===== src/rtl/deque_arb_pkg.sv =====
// Package for the shared deque controller.
// Holds the opcode encoding seen on each requester's req_op field and small
// decode helpers shared by the top level.
package deque_arb_pkg;

  localparam int unsigned OpWidth = 3;

  typedef enum logic [OpWidth-1:0] {
    OpPushBack  = 3'd0,
    OpPushFront = 3'd1,
    OpPopBack   = 3'd2,
    OpPopFront  = 3'd3,
    OpGet       = 3'd4
  } op_e;

  // Encodings 5..7 are reserved and answered with an error response.
  function automatic logic op_is_illegal(logic [OpWidth-1:0] op);
    return op > OpWidth'(OpGet);
  endfunction

endpackage


===== src/rtl/rr_arbiter.sv =====
// Combinational round-robin arbiter.
// Ports:
//   req_i       - request vector, one bit per requester
//   rr_ptr_i    - requester index that has highest priority this cycle
//   gnt_o       - one-hot grant (all zero when no request)
//   gnt_idx_o   - binary index of the granted requester (0 when none)
//   gnt_valid_o - a grant was issued
module rr_arbiter #(
  parameter int unsigned NUM_REQ = 4,
  localparam int unsigned IDW = $clog2(NUM_REQ)
) (
  input  logic [NUM_REQ-1:0] req_i,
  input  logic [IDW-1:0]     rr_ptr_i,
  output logic [NUM_REQ-1:0] gnt_o,
  output logic [IDW-1:0]     gnt_idx_o,
  output logic               gnt_valid_o
);

  always_comb begin
    int unsigned cand;
    logic [IDW-1:0] cand_idx;
    logic found;
    cand        = 0;
    cand_idx    = '0;
    found       = 1'b0;
    gnt_o       = '0;
    gnt_idx_o   = '0;
    gnt_valid_o = 1'b0;
    // Scan starting at rr_ptr_i, wrapping; first hit wins.
    for (int unsigned k = 0; k < NUM_REQ; k++) begin
      cand     = (32'(rr_ptr_i) + k) % NUM_REQ;
      cand_idx = IDW'(cand);
      if (!found && req_i[cand_idx]) begin
        found           = 1'b1;
        gnt_o[cand_idx] = 1'b1;
        gnt_idx_o       = cand_idx;
        gnt_valid_o     = 1'b1;
      end
    end
  end

endmodule


===== src/rtl/deque_port_arbiter.sv =====
// Shared double-ended queue with a round-robin request port per agent.
// Ports:
//   clk, rst      - clock and synchronous active-high reset
//   flush         - clears the deque contents; blocks all grants that cycle
//   req_valid     - per-requester request valid
//   req_op        - per-requester opcode (3 bits each, see deque_arb_pkg)
//   req_idx       - per-requester GET index, 0 = front
//   req_data      - per-requester push data
//   req_ready     - one-hot grant; a request transfers on valid & ready
//   rsp_valid     - one-cycle response strobe, cycle after acceptance
//   rsp_id        - requester being answered
//   rsp_data      - popped / read element, 0 for pushes and errors
//   rsp_err       - request rejected without state change
//   count         - current occupancy
//   full, empty   - occupancy flags derived from count
module deque_port_arbiter
  import deque_arb_pkg::*;
#(
  parameter int unsigned NUM_REQ = 4,
  parameter int unsigned WIDTH   = 32,
  parameter int unsigned DEPTH   = 16,
  localparam int unsigned IDXW   = $clog2(DEPTH),
  localparam int unsigned CNTW   = $clog2(DEPTH + 1),
  localparam int unsigned IDW    = $clog2(NUM_REQ)
) (
  input  logic                       clk,
  input  logic                       rst,
  input  logic                       flush,
  input  logic [NUM_REQ-1:0]         req_valid,
  input  logic [NUM_REQ*OpWidth-1:0] req_op,
  input  logic [NUM_REQ*IDXW-1:0]    req_idx,
  input  logic [NUM_REQ*WIDTH-1:0]   req_data,
  output logic [NUM_REQ-1:0]         req_ready,
  output logic                       rsp_valid,
  output logic [IDW-1:0]             rsp_id,
  output logic [WIDTH-1:0]           rsp_data,
  output logic                       rsp_err,
  output logic [CNTW-1:0]            count,
  output logic                       full,
  output logic                       empty
);

  // Deque state. head points at the front element, tail one past the back;
  // both wrap naturally because DEPTH is a power of two.
  logic [IDXW-1:0]  head_q, head_d;
  logic [IDXW-1:0]  tail_q, tail_d;
  logic [CNTW-1:0]  count_q, count_d;
  logic [IDW-1:0]   rr_ptr_q, rr_ptr_d;

  logic             rsp_valid_q, rsp_valid_d;
  logic [IDW-1:0]   rsp_id_q, rsp_id_d;
  logic [WIDTH-1:0] rsp_data_q, rsp_data_d;
  logic             rsp_err_q, rsp_err_d;

  logic [WIDTH-1:0] mem_q [DEPTH];
  logic             mem_we;
  logic [IDXW-1:0]  mem_waddr;
  logic [WIDTH-1:0] mem_wdata;
  logic [IDXW-1:0]  rd_addr;

  // Arbitration. Reset and flush suppress every request so no grant is seen.
  logic [NUM_REQ-1:0] arb_req;
  logic [NUM_REQ-1:0] gnt;
  logic [IDW-1:0]     gnt_idx;
  logic               gnt_valid;

  assign arb_req = (rst || flush) ? '0 : req_valid;

  rr_arbiter #(
    .NUM_REQ (NUM_REQ)
  ) u_rr_arbiter (
    .req_i       (arb_req),
    .rr_ptr_i    (rr_ptr_q),
    .gnt_o       (gnt),
    .gnt_idx_o   (gnt_idx),
    .gnt_valid_o (gnt_valid)
  );

  assign req_ready = gnt;

  // Fields of the granted requester.
  logic [OpWidth-1:0] sel_op;
  logic [IDXW-1:0]    sel_idx;
  logic [WIDTH-1:0]   sel_data;

  assign sel_op   = req_op[32'(gnt_idx) * OpWidth +: OpWidth];
  assign sel_idx  = req_idx[32'(gnt_idx) * IDXW +: IDXW];
  assign sel_data = req_data[32'(gnt_idx) * WIDTH +: WIDTH];

  logic full_c, empty_c, idx_in_range;

  assign full_c       = (count_q == CNTW'(DEPTH));
  assign empty_c      = (count_q == '0);
  assign idx_in_range = (CNTW'(sel_idx) < count_q);

  always_comb begin
    head_d      = head_q;
    tail_d      = tail_q;
    count_d     = count_q;
    rr_ptr_d    = rr_ptr_q;
    rsp_valid_d = 1'b0;
    rsp_id_d    = '0;
    rsp_data_d  = '0;
    rsp_err_d   = 1'b0;
    mem_we      = 1'b0;
    mem_waddr   = tail_q;
    mem_wdata   = sel_data;
    rd_addr     = head_q;

    if (gnt_valid) begin
      rsp_valid_d = 1'b1;
      rsp_id_d    = gnt_idx;
      // Errored requests still consume their turn.
      rr_ptr_d    = (gnt_idx == IDW'(NUM_REQ - 1)) ? '0 : gnt_idx + IDW'(1);

      if (op_is_illegal(sel_op)) begin
        rsp_err_d = 1'b1;
      end else begin
        case (op_e'(sel_op))
          OpPushBack: begin
            if (full_c) begin
              rsp_err_d = 1'b1;
            end else begin
              mem_we    = 1'b1;
              mem_waddr = tail_q;
              tail_d    = tail_q + IDXW'(1);
              count_d   = count_q + CNTW'(1);
            end
          end
          OpPushFront: begin
            if (full_c) begin
              rsp_err_d = 1'b1;
            end else begin
              mem_we    = 1'b1;
              mem_waddr = head_q - IDXW'(1);
              head_d    = head_q - IDXW'(1);
              count_d   = count_q + CNTW'(1);
            end
          end
          OpPopBack: begin
            if (empty_c) begin
              rsp_err_d = 1'b1;
            end else begin
              rd_addr    = tail_q - IDXW'(1);
              rsp_data_d = mem_q[rd_addr];
              tail_d     = tail_q - IDXW'(1);
              count_d    = count_q - CNTW'(1);
            end
          end
          OpPopFront: begin
            if (empty_c) begin
              rsp_err_d = 1'b1;
            end else begin
              rd_addr    = head_q;
              rsp_data_d = mem_q[rd_addr];
              head_d     = head_q + IDXW'(1);
              count_d    = count_q - CNTW'(1);
            end
          end
          OpGet: begin
            if (!idx_in_range) begin
              rsp_err_d = 1'b1;
            end else begin
              rd_addr    = head_q + sel_idx;
              rsp_data_d = mem_q[rd_addr];
            end
          end
          default: begin
            rsp_err_d = 1'b1;
          end
        endcase
      end
    end

    // No grant is possible during flush, so only the pointers need clearing.
    if (flush) begin
      head_d  = '0;
      tail_d  = '0;
      count_d = '0;
    end
  end

  always_ff @(posedge clk) begin
    if (rst) begin
      head_q      <= '0;
      tail_q      <= '0;
      count_q     <= '0;
      rr_ptr_q    <= '0;
      rsp_valid_q <= 1'b0;
      rsp_id_q    <= '0;
      rsp_data_q  <= '0;
      rsp_err_q   <= 1'b0;
    end else begin
      head_q      <= head_d;
      tail_q      <= tail_d;
      count_q     <= count_d;
      rr_ptr_q    <= rr_ptr_d;
      rsp_valid_q <= rsp_valid_d;
      rsp_id_q    <= rsp_id_d;
      rsp_data_q  <= rsp_data_d;
      rsp_err_q   <= rsp_err_d;
    end
  end

  // Storage is not reset; mem_we is already blocked while rst is high.
  always_ff @(posedge clk) begin
    if (mem_we) begin
      mem_q[mem_waddr] <= mem_wdata;
    end
  end

  assign rsp_valid = rsp_valid_q;
  assign rsp_id    = rsp_id_q;
  assign rsp_data  = rsp_data_q;
  assign rsp_err   = rsp_err_q;
  assign count     = count_q;
  assign full      = full_c;
  assign empty     = empty_c;

endmodule

===== config.mk =====
export PLATFORM = asap7
export DESIGN_NAME = deque_port_arbiter
export DESIGN_NICKNAME = d
export VERILOG_FILES = /design/src/rtl/deque_arb_pkg.sv /design/src/rtl/rr_arbiter.sv /design/src/rtl/deque_port_arbiter.sv
export SDC_FILE = /design/constraint.sdc
export NUM_CORES = 1
export LEC_CHECK = 0
export BUFFER_PORTS_ARGS = -buffer_cell BUFx2_ASAP7_75t_R
export CAP_MARGIN = 40
export CORE_MARGIN = 1
export CORE_UTILIZATION = 35
export CORNER = TC
export CTS_BUF_LIST = BUFx4_ASAP7_75t_R
export DETAILED_ROUTE_END_ITERATION = 12
export GPL_ROUTABILITY_DRIVEN = 0
export PLACE_DENSITY_LB_ADDON = 0.1
export SYNTH_ARGS = -nofsm -noshare
export SYNTH_HDL_FRONTEND = slang
export SYNTH_SLANG_ARGS = --single-unit
export TNS_END_PERCENT = 50

===== constraint.sdc =====
# times in ps, capacitances in fF
create_clock -name clk -period 1059 [get_ports clk]
set_input_delay 158.85 -clock clk [delete_from_list [all_inputs] [get_ports clk]]
set_output_delay 158.85 -clock clk [all_outputs]
set_load 3 [all_outputs]

## Word-level counts from Yosys, hierarchy flattened

Memory sizes are Yosys's and may differ from the RTL's. A register that Yosys moved wholly into a read port is not among the register bits.
Cells that the tools add are included.

| operators by class | value |
|---|---|
| $add $sub $neg | 11 |
| multiply operators | 1 |
| order comparisons | 10 |
| eq/ne operators | 12 |
| shifts and indexed selects | 3 |
| mux-type cells | 61 |
| bitwise gates (word level) | 5 |
| reductions and logical operators | 24 |

Operators by type and width:

| cell | number |
|---|---|
| indexed part select 128 x 8 -> 32 bit | 1 |
| two-way mux 32 bit | 3 |
| one-hot mux 32 bit (3 select lines) | 1 |
| two-way mux 4 bit | 15 |
| two-way mux 1 bit | 23 |
| one-hot mux 4 bit (2 select lines) | 2 |
| indexed part select 16 x 5 -> 4 bit | 1 |
| AND reduction 5 bit | 3 |
| less-than comparator 2 x 3 -> 1 bit (second input constant) | 4 |
| inequality test 2 bit (second input constant) | 6 |
| bitwise OR 4 bit | 3 |
| indexed part select 12 x 5 -> 3 bit | 1 |
| two-way mux 2 bit | 5 |
| two-way mux 5 bit | 2 |
| one-hot mux 5 bit (2 select lines) | 1 |
| adder 4 x 1 -> 4 bit (second input constant) | 2 |
| binary-select mux 1 bit (select 2 bit) | 4 |
| demux 1 bit (select 2 bit) | 4 |
| greater-or-equal comparator 2 x 1 -> 1 bit (second input constant) | 4 |
| OR reduction 2 bit | 4 |
| subtractor 4 x 1 -> 4 bit (second input constant) | 2 |
| logical AND 1 bit | 7 |
| == test 3 x 2 -> 1 bit (second input constant) | 2 |
| nonzero test 2 bit | 3 |
| 19 further kinds | 24 |

| word-level totals | value |
|---|---|
| register bits after elaboration | 51 |
| memory bits (writable) | 512 |
| output and inout port bits | 47 |
| memories | 1 |

Memories:

| name | words | bits a word | rd ports | clocked after memory_dff | write ports | line | text |
|---|---|---|---|---|---|---|---|
| mem_q | 16 | 32 | 3 | 1 | 1 | deque_port_arbiter.sv:55 | `logic [WIDTH-1:0] mem_q [DEPTH];` |

## Longest topological paths before layout

Gate-level depths: netlist of the first run.

| logic depth | value |
|---|---|
| word-level depth | 23 |
| depth in mapped cells | 22 |

## Hierarchy

Synthesis of the first run repeated with hierarchy kept, for this count alone.

| unflattened totals | value |
|---|---|
| cell total of the unflattened synthesis | 4985 |
| area total of the unflattened synthesis | 584.119 um^2 |

By module, submodules not included:

| module | instances | cells each | area an instance (um^2) | seq. area each (um^2) |
|---|---|---|---|---|
| deque_port_arbiter | 1 | 4952 | 580.415 | 165.337 |
| rr_arbiter | 1 | 33 | 3.703 | 0.000 |

## Least setup slack after synthesis of the first run

Ideal clock, no wire load.

| path | value |
|---|---|
| path kind | input -> register |
| start | in req_valid[0] |
| end | reg rsp_data_q[19], in the netlist rsp_data[19] |
| data arrival time | 765.5 ps |
| data required time | 1038.7 ps |
| path slack | 273.2 ps |
| stages | 18 |
| buffers on the path | 3 |
| cells stage by stage | AND2x2 -> AO21x1 -> OA21x2 -> AND3x1 -> OA33x2 -> AO21x1 -> AND2x4 -> INVx2 -> BUFx3 -> BUFx2 -> FAx1 -> INVx1 -> OR3x2 -> BUFx3 -> OA33x2 -> OA211x2 -> OAI21x1 -> AO32x2 |

| between the ends | value |
|---|---|
| word-level cells in the longest chain between the ends | 18 |
| elaborated cells on any way between the ends | 37 |

Ends and longest elaborated chain:

| what | line | text |
|---|---|---|
| start: declaration | deque_port_arbiter.sv:29 | `input logic [NUM_REQ-1:0] req_valid,` |
| two-way mux 4 bit * | deque_port_arbiter.sv:67 | `assign arb_req = (rst \|\| flush) ? '0 : req_valid;` |
| binary-select mux 1 bit (select 2 bit) | rr_arbiter.sv:33 | `if (!found && req_i[cand_idx]) begin` |
| two-way mux 1 bit (not written as such) | rr_arbiter.sv:33 |  |
| two-way mux 1 bit | rr_arbiter.sv:33 |  |
| logical NOT 1 bit | rr_arbiter.sv:33 |  |
| logical AND 1 bit | rr_arbiter.sv:33 |  |
| two-way mux 1 bit | rr_arbiter.sv:33 |  |
| logical NOT 1 bit | rr_arbiter.sv:33 |  |
| [... 2 more ...] | -- |  |
| logical NOT 1 bit | rr_arbiter.sv:33 |  |
| logical AND 1 bit | rr_arbiter.sv:33 |  |
| two-way mux 2 bit | rr_arbiter.sv:33 |  |
| indexed part select 16 x 5 -> 4 bit | deque_port_arbiter.sv:87 | `assign sel_idx = req_idx[32'(gnt_idx) * IDXW +: IDXW];` |
| adder 4 bit | deque_port_arbiter.sv:164 | `rd_addr = head_q + sel_idx;` |
| memory read (16 x 32 bit) | -- |  |
| two-way mux 32 bit | deque_port_arbiter.sv:161 | `if (!idx_in_range) begin` |
| one-hot mux 32 bit (3 select lines) | deque_port_arbiter.sv:119 | `case (op_e'(sel_op))` |
| end signal: assignment | deque_port_arbiter.sv:200 | `rsp_data_q <= rsp_data_d;` |
| end: declaration | deque_port_arbiter.sv:52 | `logic [WIDTH-1:0] rsp_data_q, rsp_data_d;` |

Mark *: on every way between the ends. The rest lies on a longest branch, timed or not. The select of a mux whose other input is x is not followed.
A chain may end at the register's enable or synchronous reset.

## Worst setup path after layout of the first run

| path | value |
|---|---|
| start | reg rr_ptr_q[0] |
| end | reg rsp_data_q[12], in the netlist rsp_data[12] |

| between the ends | value |
|---|---|
| word-level cells in the longest chain between the ends | 17 |
| elaborated cells on any way between the ends | 39 |

Ends and longest elaborated chain:

| what | line | text |
|---|---|---|
| start: declaration | deque_port_arbiter.sv:48 | `logic [IDW-1:0] rr_ptr_q, rr_ptr_d;` |
| start signal: assignment | deque_port_arbiter.sv:197 | `rr_ptr_q <= rr_ptr_d;` |
| parallel branches: the longest is 17 deep, another holds adder 2 x 1 -> 2 bit | -- |  |

Parallel ways; which one is timed is not known. The select of a mux whose other input is x is not followed.

==> impl.org, run 1 <==
** Drt
- Antenna viol nets, final :: 0
- Summing over every cut layer, the via total after detailed routing is 51610.
- In this run, the number of DRC markers left after iteration 0 of detailed routing was 1253.
- After detailed routing, the average wire length per cell comes to 4.110 um.
- Wires add up to 22410 um.
- In the routed layout, each cell is associated on average with a via count of 9.468.
- Post-route DRC :: 0
- TritonRoute pass-1 iters :: 7

** Pwr
- In this run switching power makes up 36.18% of total power.
- Internal power contribution :: 1.461 mW
- Comb power frac :: 40.3%
- Net switching component of the power :: 828.4 uW
- Clock power share :: 23.6%
- Power spread over the standard cell area amounts to 3787 mW/mm^2.
- Leakage power figure :: 650.1 nW
- IR analysis of the VDD net gives a maximum drop of 1.624 mV.
- Power comes to 2.290 mW.
- Part of the power in registers :: 36.1%

** GRT
- The total overflow left after global routing is 0.
- Wire length of the first global-routing pass :: 30390 um
- Global routing consumed, over all layers together, 13.82% of the routing resources.
- The via count of the first global-routing pass was 42700.
- Pin count of the biggest net entering global routing :: 158

** Die
- Area inside the core boundary :: 0.001687 mm^2
- Ports placed on the boundary :: 210
- Die area :: 0.001862 mm^2
- The initialized floorplan defines 152 standard-cell rows.
- In this run the vertical extent of the chip is 43.15 um.
- Effective utilization at floorplan :: 35.14%
- In this run the horizontal extent of the chip is 43.15 um.

** Setup path
- CP endpoint kind :: register
- Endpoint of the lowest-slack register-to-register path :: rsp_data[12]$_SDFF_PP0_
- For the worst flop-to-flop path, the logic depth is 16.
- Critical Path Start Type :: register
- Of all nets on the critical path, the largest fanout is 44.
- At the worst endpoint, the arrival time is 996 ps.
- Worst R2R Start :: rr_ptr_q[0]$_SDFFE_PP0P_
- Worst Path Class, Setup :: register to register
- For the worst setup path, the data required time is 1167 ps.
- Register-to-Register Setup Slack :: 171 ps

** Yosys
- Cell type with the highest aggregate area in the netlist :: DFFHQNx1_ASAP7_75t_R
- Average instance area after synthesis :: 0.1159 um^2
- For this run, the number of Yosys warnings is 1.
- When the netlist entered floorplanning its net count stood at 5280.
- Ranked by instance count, the synthesized netlist is headed by OA21x2_ASAP7_75t_R, NAND2x1_ASAP7_75t_R, DFFHQNx1_ASAP7_75t_R.
- Post-Syn Area :: 592.7 um^2
- Dominant cells by area after synthesis :: DFFHQNx1_ASAP7_75t_R, OA21x2_ASAP7_75t_R, NAND2x1_ASAP7_75t_R
- Top-count cell post-synth :: OA21x2_ASAP7_75t_R
- Post-Synthesis Cells :: 5114
- Area fraction of the dominant cell type after synthesis :: 27.90%
- Proportion of synthesized chip area in sequential cells :: 27.90%
- In this run, distinct cell masters in the synthesized netlist total 48.
- Yosys reg bits :: 567
- Share of synthesized flip-flops with an asynchronous set or reset :: 0%
- In the synthesized netlist the dominant register cell turns out to be DFFHQNx1_ASAP7_75t_R.

** Clocking
- Resized cells post-CTS :: 0
- CTS H-Tree Depth :: 3
- Clock latency reported for the late side of the worst-skew pair :: 127 ps
- The number of hold buffers added after CTS was 0.
- After clock tree synthesis, the setup repair step added 0 buffers.
- The clock net in this run drives a total of 567 sinks.
- Clock tree from TritonCTS :: done
- Maximum count of clock buffers along a single path :: 3
- Cell at the root of the clock tree :: BUFx4_ASAP7_75t_R
- In this run, CTS created clock tree buffers numbering 108.
- Clock-pin slew was measured on the worst setup and hold paths at 19 ps.

** Layout
- The repair_antennas step left the layout with diodes totalling 0.
- In the final design database the tool counted 5148 nets.
- Relative to the synthesized area, the layout overhead comes to 2.012%.
- Share of cells above drive strength 1 :: 44.40%

** Hold path
- Hold Crit Endpoint :: rr_ptr_q[1]$_SDFFE_PP0P_
- Class of the tightest hold or removal check :: input pin to register
- Along the worst hold path, the cell count comes to 2.
- In this run the most critical hold path is launched from rst.

** Timing
- Peak clock frequency supported by timing :: 1126 MHz
- Final setup TNS :: 0 ps
- Setup violations remaining at the end of the flow were counted as 0.
- For the pin with the worst max-slew slack, the measured transition is 316.0 ps.
- Headroom to the max-slew limit :: 1.241%
- Total count of hold-check failures in the final report :: 0
- Dividing the final minimum period by the clock period gives 83.85%.
- Counting I/O delays and the setup requirement, the final critical path takes 888.0 ps.
- The number of pins with negative max-slew slack in the final report is 0.
- Across the routed clock network, the largest skew measured is 9.313 ps.
- Unrepaired setup endpoints after global routing :: no

** Status
- Status :: completed

** Placement
- The HPWL after detailed placement is 12600 um.
- During placement, the flow inserted port buffers numbering 209.

** Flow run
- The tool flagged a number of max-cap violations equal to 0.
stage by stage:
stage	std cells	hold slack, ps	util, %	setup WS [ps]	cell area [um^2]
3_5_place_dp	5253	68.65	34.75	132.8	586.1
2_1_floorplan	5114	66.78	-	273.2	592.7
4_1_cts	5451	35.21	35.85	187.7	604.6
5_1_grt	5451	32.32	35.85	151.1	604.6
3_3_place_gp	5251	69.00	34.71	133.3	585.4
6_report	5451	49.02	35.85	171.0	604.6
placed cells by master (no fill, tap or decap), types with 6 or more instances in the layout:
cell type             Yosys  final
AND2x2_ASAP7_75t_R      226    226
AND3x1_ASAP7_75t_R      380    380
AND4x1_ASAP7_75t_R        7      7
AO211x2_ASAP7_75t_R      13     13
AO21x1_ASAP7_75t_R      322    319
AO221x1_ASAP7_75t_R       9      9
AO22x1_ASAP7_75t_R        6      6
AO32x1_ASAP7_75t_R       37     37
AO32x2_ASAP7_75t_R        9      9
AOI211x1_ASAP7_75t_R     12     12
AOI21x1_ASAP7_75t_R      22     22
BUFx10_ASAP7_75t_R        0      9
BUFx2_ASAP7_75t_R       451    209
BUFx3_ASAP7_75t_R        18     55
BUFx4_ASAP7_75t_R         0    159
BUFx6f_ASAP7_75t_R       43     23
DFFHQNx1_ASAP7_75t_R    567    561
INVx1_ASAP7_75t_R       313    307
INVx2_ASAP7_75t_R         2     41
NAND2x1_ASAP7_75t_R     832    832
NOR2x1_ASAP7_75t_R       14     14
OA211x2_ASAP7_75t_R     368    368
OA21x2_ASAP7_75t_R      884    884
OA222x2_ASAP7_75t_R      61     61
OA22x2_ASAP7_75t_R       27     27
OA33x2_ASAP7_75t_R       85     85
OAI21x1_ASAP7_75t_R      56     56
OR2x2_ASAP7_75t_R        36     36
OR3x1_ASAP7_75t_R       215    215
OR4x1_ASAP7_75t_R        23     23
XNOR2x2_ASAP7_75t_R      13     13
flip-flops by register name, summed over array words and instances, names as in the netlist, named ones only:
name / count
count: 5
head_q: 4
mem_q: 512
rr_ptr_q: 2
rsp_data: 32
rsp_err: 1
rsp_id: 2
rsp_valid: 1
tail_q: 4
final cells by class:
cell class / instances / area [um^2]
tap: 381 / 11.11
multi-input combinational: 3691 / 369.5
timing repair buffer: 298 / 25.88
inverter: 316 / 14.07
clock buffer: 159 / 16.23
sequential: 567 / 165.5
fill: 8542 / 1082
clock inverter: 39 / 2.318
power by group through the flow:
stage	clock network [mW]	registers (mW)	logic (mW)
4_1_cts	0.545	0.825	0.910
2_1_floorplan	0	0.829	0.792
6_report	0.541	0.826	0.923
3_3_place_gp	0	0.850	0.907
5_1_grt	0.573	0.830	0.950
3_5_place_dp	0	0.848	0.908
worst max-delay path, cell delays in order, from the launching register on:
cell and delay (ps):
DFFHQNx1_ASAP7_75t_R 119, INVx3_ASAP7_75t_R 46, AO21x1_ASAP7_75t_R 42, OR4x1_ASAP7_75t_R 42, AO31x2_ASAP7_75t_R 61, OA211x2_ASAP7_75t_R 77
AO211x2_ASAP7_75t_R 29, AND2x2_ASAP7_75t_R 27, FAx1_ASAP7_75t_R 38, BUFx3_ASAP7_75t_R 45, INVx1_ASAP7_75t_R 26, OR3x2_ASAP7_75t_R 79
BUFx6f_ASAP7_75t_R 52, OA33x2_ASAP7_75t_R 54, OA211x2_ASAP7_75t_R 40, OAI21x1_ASAP7_75t_R 13, AO32x2_ASAP7_75t_R 35
worst max path at each step:
| stage | start | endpoint | cells after the start |
|---|---|---|---|
| after floorplan | req_valid[0] | rsp_data[19]$_SDFF_PP0_ | 18 |
| after global placement | rst | rsp_data[26]$_SDFF_PP0_ | 19 |
| after detailed placement | rst | rsp_data[26]$_SDFF_PP0_ | 19 |
| after CTS | rr_ptr_q[0]$_SDFFE_PP0P_ | rsp_data[26]$_SDFF_PP0_ | 16 |
| after global routing | rr_ptr_q[0]$_SDFFE_PP0P_ | rsp_data[12]$_SDFF_PP0_ | 16 |
| final | rr_ptr_q[0]$_SDFFE_PP0P_ | rsp_data[12]$_SDFF_PP0_ | 16 |
per-layer routing:
layer | routed length (um) | global-route usage, %
M7 | 0 | 0
M4 | 2624 | 5.126
M5 | 397 | 1.966
M3 | 10460 | 27.35
M6 | 0 | 0
M2 | 8921 | 32.91
cell families (layout without fill, tap and decap cells):
kind of cell | after synthesis | count (layout) | synth area share (%)
buffers and inverters | 856 | 812 | 9.764
adder cells (fa/ha/maj) | 5 | 5 | 0.1476
AO/OA/AOI/OAI | 1922 | 1922 | 35.78
flip-flops | 567 | 567 | 27.90
AND/OR/NAND/NOR | 1747 | 1747 | 25.95
XOR/XNOR | 17 | 17 | 0.4625
Power figures use the tool's default switching activity.
==> run 2: changes to the inputs <==
==> constraint.sdc (replaced) <==
# times in ps, capacitances in fF
create_clock -name clk -period 755 [get_ports clk]
set_input_delay 113.25 -clock clk [delete_from_list [all_inputs] [get_ports clk]]
set_output_delay 113.25 -clock clk [all_outputs]
set_load 3 [all_outputs]
==> run 2 against run 1 <==
  * The run now ends with max-slew violations, negative setup slack unresolved
  * Total power rose by 41%
  * Worst setup slack got worse by 200 ps
  * Combinational power rose by 43%
  * Critical path type unchanged
  * Clock power rose by 40%
  * Die area did not move
  * Critical path depth fell by 2
  * Routed wire length fell by 1.5%
  * Sequential power rose by 40%
  * Core utilization rose by 0.47 points
  * Sequential cell count did not move
  * Register-to-register slack got worse by 200 ps
  * Worst hold slack got worse by 25 ps
==> impl.org, run 2 (synthesis results as in run 1) <==
** Status
- The run finished, with violations left.
- The final reports fail on max-slew violations, negative setup slack.

** Layout
- Share of cells above drive strength 1 :: 45.01% (+0.61 points)
- The flip-flop count of the largest register after layout was 512 (unchanged).
- Net count, final :: 5208 (+1.2%)
- Largest Register :: mem_q
- Most common cell after layout, fill and taps aside :: OA21x2_ASAP7_75t_R
- The number of inserted filler cells in the final layout is 8507 (-0.41%).
- The post-layout instance area came to 612.5 um^2 (+1.3%).
- Commonest cells after routing, fill and taps aside :: OA21x2_ASAP7_75t_R, NAND2x1_ASAP7_75t_R, DFFHQNx1_ASAP7_75t_R
- Area added between synthesis and finish :: 3.351%
- Antenna Cells :: 0 (unchanged)

** Flow run
- Max-cap violation count :: 0 (unchanged)

** Die
- The number of ports placed on the die boundary was 210 (unchanged).
- Effective utilization at floorplan :: 35.14% (unchanged)
- Number of standard-cell rows in the floorplan :: 152 (unchanged)
- Area inside the core boundary :: 0.001687 mm^2 (unchanged)
- The floorplan die height is 43.15 um (unchanged).
- Horiz. Die Dim :: 43.15 um (unchanged)
- The die area was 0.001862 mm^2 (unchanged).

** Pwr
- The highest ir drop seen on vdd came to 1.915 mV (+18%).
- Leakage power figure :: 669.0 nW (+2.9%)
- The total power divided by cell area was 5277 mW/mm^2 (+39%).

** Setup path
- The startpoint identified for the worst register-to-register timing path is rr_ptr_q[1]$_SDFFE_PP0P_.
- Critical path destination :: rsp_data[12]$_SDFF_PP0_
- Largest fanout on the critical path :: 155 (+250%)
- Worst reg2reg path depth :: 14 (-2)
- The required time at the worst-slack endpoint was 858 ps (-309 ps).
- The flop-to-flop setup slack is -28 ps (-199 ps).
- CP endpoint kind :: register
- Launching instance or port of the critical path :: rr_ptr_q[1]$_SDFFE_PP0P_
- In this run the critical register-to-register path is captured at rsp_data[12]$_SDFF_PP0_.
- Critical Path Start Type :: register
- Data arrival time of the critical path :: 886 ps (-110 ps)
- Worst Path Class, Setup :: register to register

** Clocking
- TritonCTS built the clock tree.
- The number of levels the H-tree was split into was 3 (unchanged).
- Cell at the root of the clock tree :: BUFx4_ASAP7_75t_R
- Post-CTS setup buffer count :: 0 (unchanged)
- The number of sinks handled by clock tree synthesis is 567 (unchanged).
- The clock latency at the later pin of the worst-skew pair was 126 ps (about the same).
- The number of buffers inserted during clock tree synthesis is 106 (-1.9%).
- The clock transition at the registers of the reported paths came to 18 ps (about the same).
- Maximum count of clock buffers along a single path :: 3 (unchanged)

** Placement
- The area after detailed placement came to 593.3 um^2 (+1.2%).
- HPWL after detailed placement :: 13100 um (+4.0%)
- The total of buffers placed on input and output ports was 209 (unchanged).
- The worst-case setup slack after placement is 18.24 ps (-114.5 ps).

** Timing
- Headroom to the max-slew limit :: -88.94% (-90 points)
- Total count of hold-check failures in the final report :: 0 (unchanged)
- Peak clock frequency supported by timing :: 1278 MHz (+13%)
- Final setup violation count :: 8 (+8)
- The pin slew with the least headroom to its limit is 604.6 ps (+288.6 ps).
- The fraction of the cycle the final worst path needs was 103.7% (+20 points).
- Final WS setup :: -27.76 ps (-198.8 ps)
- Shortest period the worst path allows :: 782.8 ps (-105.2 ps)
- Setup repair after global routing left no endpoint under its margin.
- The number of pins with negative max-slew slack in the final report came to 104 (+104).
- Post-Route Skew :: 12.26 ps (+2.945 ps)

** Drt
- The total via count after detailed routing was 51563 (-0.091%).
- The antenna violation net count after detailed routing came to 0 (unchanged).
- TritonRoute pass-1 iters :: 7 (unchanged)
- WL per Instance :: 4.007 um (-2.5%)
- The M4 routed wirelength is 2242 um (-15%).
- Number of DRC markers in iteration 0 :: 1312 (+4.7%)
- Post-route DRC :: 0 (unchanged)
- Detail Route M3 WL :: 10370 um (-0.88%)
- Wire length the detailed router placed on M2 :: 9035 um (+1.3%)
- Vias per std cell :: 9.363 (-1.1%)
- The post-detailed-routing wire length came to 22070 um (-1.5%).

** GRT
- The global routing M3 resource utilization came to 27.22% (-0.13 points).
- The via count of the first global-routing pass came to 43012 (+0.73%).
- Layer with the highest usage after global routing :: M2
- Wire length of the first global-routing pass :: 30120 um (-0.89%)
- The total congestion overflow after global routing came to 0 (unchanged).
- M2 Track Usage GR :: 33.00% (+0.095 points)
- The total global-route track usage was 13.65% (-0.17 points).
- Pin count of the biggest net entering global routing :: 169 (+7.0%)
- M4 global-route usage :: 4.058% (-1.1 points)

** Hold path
- Class of the tightest hold or removal check :: input pin to register
[run 2: stage by stage]
stage	TNS, ps	instances	total power [mW]	hold WS, ps	util [%]
global route	0	5507	3.321	5.428	36.32
CTS	0	5505	3.218	5.463	36.28
detailed placement	0	5312	2.482	68.64	35.18
global placement	0	5310	2.481	68.71	35.13
floorplan	0	5114	2.273	66.78	-
finish	-112.5	5507	3.232	23.64	36.32
[run 2: timing repair]
action,CTS,global route
hold buffers,1,0
hold endpoints to repair,1,0
gates resized for setup,0,0
[run 2: how the worst min path moves through the flow]
stage / startpoint / to / slack (ps) / cells after the start
2_1_floorplan: mem_q[13][18]$_DFFE_PP_ / mem_q[13][18]$_DFFE_PP_ / 67 / 2
3_3_place_gp: mem_q[13][22]$_DFFE_PP_ / mem_q[13][22]$_DFFE_PP_ / 69 / 2
3_5_place_dp: mem_q[3][25]$_DFFE_PP_ / mem_q[3][25]$_DFFE_PP_ / 69 / 2
4_1_cts: rst / rr_ptr_q[1]$_SDFFE_PP0P_ / 5 / 3
5_1_grt: rst / rr_ptr_q[1]$_SDFFE_PP0P_ / 5 / 3
6_report: rst / rr_ptr_q[1]$_SDFFE_PP0P_ / 24 / 3
[run 2: area by class of cell]
| class | instances | area (um^2) | share of cell area, % |
|---|---|---|---|
| Multi-Input combinational cell | 3691 | 369.5 | 60.33 |
| Sequential cell | 567 | 165.5 | 27.02 |
| Timing Repair Buffer | 360 | 33.91 | 5.537 |
| Clock buffer | 162 | 16.53 | 2.699 |
| Inverter | 316 | 14.07 | 2.297 |
| Tap cell | 381 | 11.11 | 1.814 |
| Clock inverter | 30 | 1.910 | 0.3118 |
[run 2: worst max-delay path, cell delays in order, from the launching register on]
cell and delay [ps]:
DFFHQNx1_ASAP7_75t_R 85, XNOR2x1_ASAP7_75t_R 39, OA211x2_ASAP7_75t_R 44, OR3x1_ASAP7_75t_R 29, AO21x2_ASAP7_75t_R 40, INVx2_ASAP7_75t_R 20, NAND2x1_ASAP7_75t_R 15, AO21x1_ASAP7_75t_R 30
AND2x4_ASAP7_75t_R 31, BUFx10_ASAP7_75t_R 41, AND3x1_ASAP7_75t_R 72, OA33x2_ASAP7_75t_R 41, OA211x2_ASAP7_75t_R 40, OAI21x1_ASAP7_75t_R 12, AO32x2_ASAP7_75t_R 33
[run 2: routing by layer]
layer / share of wire [%] / vias to the layer above
M7: 0.0045 / -
M6: 0.023 / 4
M5: 1.9 / 12
M4: 10 / 378
M3: 47 / 3590
M2: 41 / 29569
M1: - / 18010
[run 2: report_power, final]
| group | internal (mW) | leakage [nW] | switching [mW] |
|---|---|---|---|
| Combinational | 0.642 | 526 | 0.675 |
| Sequential | 1.04 | 122 | 0.116 |
| Clock | 0.389 | 21.2 | 0.370 |
| Total | 2.07 | 669 | 1.16 |
==> run 3: changes to the inputs <==
--- a/config.mk
+++ b/config.mk
@@ -5,8 +5,11 @@
 export SDC_FILE = /design/constraint.sdc
 export NUM_CORES = 1
 export LEC_CHECK = 0
+export ABC_AREA = 1
 export BUFFER_PORTS_ARGS = -buffer_cell BUFx2_ASAP7_75t_R
 export CAP_MARGIN = 40
+export CELL_PAD_IN_SITES_DETAIL_PLACEMENT = 0
+export CELL_PAD_IN_SITES_GLOBAL_PLACEMENT = 1
 export CORE_MARGIN = 1
 export CORE_UTILIZATION = 35
 export CORNER = TC
==> run 3 against run 2 <==
  * The run now ends clean
  * Area after synthesis is 22% higher
  * Worst setup slack improved by 49 ps
  * First-iteration DRC count fell by 23%
  * Synthesized cell count rose by 19%
  * Sequential cell count stayed put
  * Worst hold slack gained 20 ps
  * Largest cell class unchanged
==> impl.org, run 3 <==
** Yosys
- The number of unique standard cell types used by synthesis was 39 (-19%).
- By area the synthesized netlist is led by DFFHQNx1_ASAP7_75t_R, AOI21x1_ASAP7_75t_R, OAI21x1_ASAP7_75t_R.
- Share of the synthesized area in compound gates (AO/OA/AOI/OAI) :: 44.13% (+8.3 points)
- After synthesis, the largest family of logic cells by area is compound AO/OA/AOI/OAI gates.
- The gate count of the mapped netlist came to 6063 (+19%).
- Area share of fa/ha/maj cells after synthesis :: 0.08441% (-0.063 points)
- Synth Flop Type :: DFFHQNx1_ASAP7_75t_R
- Proportion of synthesized chip area in sequential cells :: 22.79% (-5.1 points)
- The number of nets produced by synthesis came to 6229 (+18%).
- Share of synthesized flip-flops with an asynchronous set or reset :: 0% (unchanged)
- Of all cell types, the one taking the most synthesized area is DFFHQNx1_ASAP7_75t_R.
- Average instance area after synthesis :: 0.1197 um^2 (+3.2%)
- The top-area cell type share of the netlist area came to 22.79% (-5.1 points).
- Post-Syn Area :: 725.5 um^2 (+22%)
- Yosys instantiated no cell more often than AOI21x1_ASAP7_75t_R.
- The total of flip-flops plus latches after synthesis is 567 (unchanged).
- Basic-gate share of the synthesized area counting and, or, nand and nor cells :: 20.65% (-5.3 points)
- Parity-gate share of the synthesized area counting xor and xnor cells :: 0.3095% (-0.15 points)
- Synth top cells by count :: AOI21x1_ASAP7_75t_R, AO21x1_ASAP7_75t_R, OAI21x1_ASAP7_75t_R
- Total number of yosys warnings :: 1 (unchanged)

** GRT
- Overall Global Routing Usage :: 14.39% (+0.74 points)
- The largest net degree at the start of global routing came to 96 (-43%).
- The via count of the first global-routing pass came to 52281 (+22%).
- The total congestion overflow after global routing is 0 (unchanged).
- Wire length of the first global-routing pass :: 38030 um (+26%)

** Status
- Status :: completed

** Setup path
- The cell count of the worst reg-to-reg path is 20 (+6).
- The data arrival time of the critical path came to 843 ps (-43 ps).
- CP endpoint kind :: register
- STA classifies the critical path startpoint as a register.
- Largest fanout on the critical path :: 44 (-72%)
- Critical Path RT :: 865 ps (+6 ps)
- By startpoint and endpoint, the worst setup path is classified as register to register.

** Clocking
- The clock transition at the registers of the reported paths was 16 ps (-2 ps).
- Resized cells post-CTS :: 0 (unchanged)
- The worst-case clock buffer depth is 3 (unchanged).
- CTS H-Tree Depth :: 3 (unchanged)
- TritonCTS built the clock tree.
- Cell at the root of the clock tree :: BUFx4_ASAP7_75t_R
- Total CTS buffers :: 113 (+6.6%)
- Clk sinks :: 567 (unchanged)
- Post-CTS setup buffer count :: 0 (unchanged)
- The quantity of hold-fixing buffers added after cts came to 0 (-1).
- Clock latency reported for the late side of the worst-skew pair :: 127 ps (about the same)

** Layout
- The flip-flop count of the largest register after layout came to 512 (unchanged).
- Filler cell count :: 10452 (+23%)
- The share of the core filled with cells is 36.57% (+0.25 points).
- The post-layout instance area is 754.3 um^2 (+23%).
- The net count reported at finish was 6217 (+19%).
- The share of layout cells above drive strength 1 came to 17.55% (-27 points).
- More flip-flops sit in one register than any other, and that register is mem_q.
- Antenna Cells :: 0 (unchanged)
- Area used by multi-input combinational logic :: 472.8 um^2 (+28%)
- Total area of sequential cells :: 165.5 um^2 (about the same)
- Area added between synthesis and finish :: 3.975%
- In the layout the commonest cells are AOI21x1_ASAP7_75t_R, AO21x1_ASAP7_75t_R, OAI21x1_ASAP7_75t_R.
- Most common cell after layout, fill and taps aside :: AOI21x1_ASAP7_75t_R

** Drt
- The post-detailed-routing wire length is 27960 um (+27%).
- Post-route DRC :: 0 (unchanged)
- The wire length the detailed router placed on M2 came to 11450 um (+27%).
- The M4 routed wirelength came to 2633 um (+17%).
- WL per Instance :: 4.271 um (+6.6%)
- The wire length on M3 was 13390 um (+29%).
- The number of detailed-routing iterations run before antenna repair came to 5 (-2).
- The antenna violation net count after detailed routing was 0 (unchanged).
- The total via count after detailed routing came to 60701 (+18%).
- Vias per std cell :: 9.270 (-0.99%)
- The DRC violation total after the first TritonRoute iteration was 1011 (-23%).
- In this run the top signal layer used is M7.

** Timing
- The maximum frequency from static timing analysis came to 1363 MHz (+6.7%).
- Post-Route Skew :: 9.731 ps (-2.527 ps)
- The count of endpoints failing setup in the final report came to 0 (-8).
- Final WS setup :: 21.50 ps (+49.26 ps)
- The headroom to the max-slew limit was 14.07% (+100 points).
- The pin slew with the least headroom to its limit came to 275.0 ps (-329.6 ps).
- The number of endpoints with negative hold slack in the final report came to 0 (unchanged).
- Shortest period the worst path allows :: 733.5 ps (-49.26 ps)
- The number of pins with negative max-slew slack in the final report was 0 (-100%).
- Final clock period utilization by the worst path :: 97.15% (-6.5 points)
- Unrepaired setup endpoints after global routing :: no

** Hold path
- The path class of the tightest hold or removal check is input pin to register.
- The number of cells on the worst hold path is 3 (unchanged).

** Placement
- The worst-case setup slack after placement came to -20.39 ps (-38.63 ps).
- The sum of net half-perimeters after detailed placement was 17190 um (+31%).
- Port Buffers :: 209 (unchanged)
- The area after detailed placement came to 735.5 um^2 (+24%).

** Die
- The die boundary width was 47.53 um (+10%).
- The number of rows created at floorplan was 168 (+11%).
- Vertical extent of the die :: 47.53 um (+10%)
- The die area came to 0.002259 mm^2 (+21%).
- The standard cell core area is 0.002062 mm^2 (+22%).
- The initial core utilization is 35.17% (about the same).
- The number of ports placed on the die boundary was 210 (unchanged).

** Flow run
- Max-cap violation count :: 0 (unchanged)
[run 3: path summary, 6_finish.rpt]
check,from,to,slack (ps)
max reg2reg,rr_ptr_q[1]$_SDFFE_PP0P_,mem_q[11][2]$_DFFE_PP_,22
min,rst,rr_ptr_q[1]$_SDFFE_PP0P_,43
max,rr_ptr_q[1]$_SDFFE_PP0P_,mem_q[11][2]$_DFFE_PP_,22
min reg2reg,head_q[3]$_SDFFE_PP0P_,register,70
[run 3: through the flow]
step	hold WS, ps	TNS (ps)	cells
final	43.17	0	6548
after global routing	25.94	0	6548
after CTS	27.19	0	6548
after detailed placement	66.24	-277.1	6357
after global placement	65.86	-97.18	6354
after floorplan	66.55	-105.6	6063
[run 3: kinds of logic after synthesis]
group,count (synthesis)
compound gates,2917
flops,567
buf+inv,1296
simple gates,1266
xor+xnor,14
fa+ha+maj,3
[run 3: critical path, cell delays in order (launching register included)]
cell                  delay, ps
DFFHQNx1_ASAP7_75t_R         71
XOR2x2_ASAP7_75t_R           52
INVx2_ASAP7_75t_R            15
OAI21x1_ASAP7_75t_R          16
NAND2x2_ASAP7_75t_R          22
NAND2x2_ASAP7_75t_R          19
INVx1_ASAP7_75t_R            13
AOI21x1_ASAP7_75t_R          17
INVx1_ASAP7_75t_R            17
NOR2x2_ASAP7_75t_R           24
BUFx3_ASAP7_75t_R            34
NOR2x1_ASAP7_75t_R           17
AOI22x1_ASAP7_75t_R          18
AND2x2_ASAP7_75t_R           40
INVx2_ASAP7_75t_R            32
NAND2x2_ASAP7_75t_R          32
OAI21x1_ASAP7_75t_R          28
NAND2x2_ASAP7_75t_R          41
BUFx10_ASAP7_75t_R           42
NOR3x1_ASAP7_75t_R           52
NOR2x1_ASAP7_75t_R           17
[run 3: area by class of cell]
| type | count | area share [%] |
|---|---|---|
| multi-input cells | 4200 | 62.68 |
| clock inverters | 17 | 0.1353 |
| well taps | 421 | 1.628 |
| flip-flops and latches | 567 | 21.93 |
| inverters | 615 | 3.665 |
| clock buffers | 174 | 2.354 |
| repair buffers | 554 | 7.598 |
[run 3: per-layer routing]
metal  vias up  GRT usage (%)
M4         359          3.876
M6           2              0
M7           -              0
M2       35704          34.60
M3        3749          29.25
M1       20883              -
M5           4          2.021
Power of run 3 is left out: the tool's default activity adds up to more than one toggle a clock period on the data nets, which glitch-free logic cannot reach.
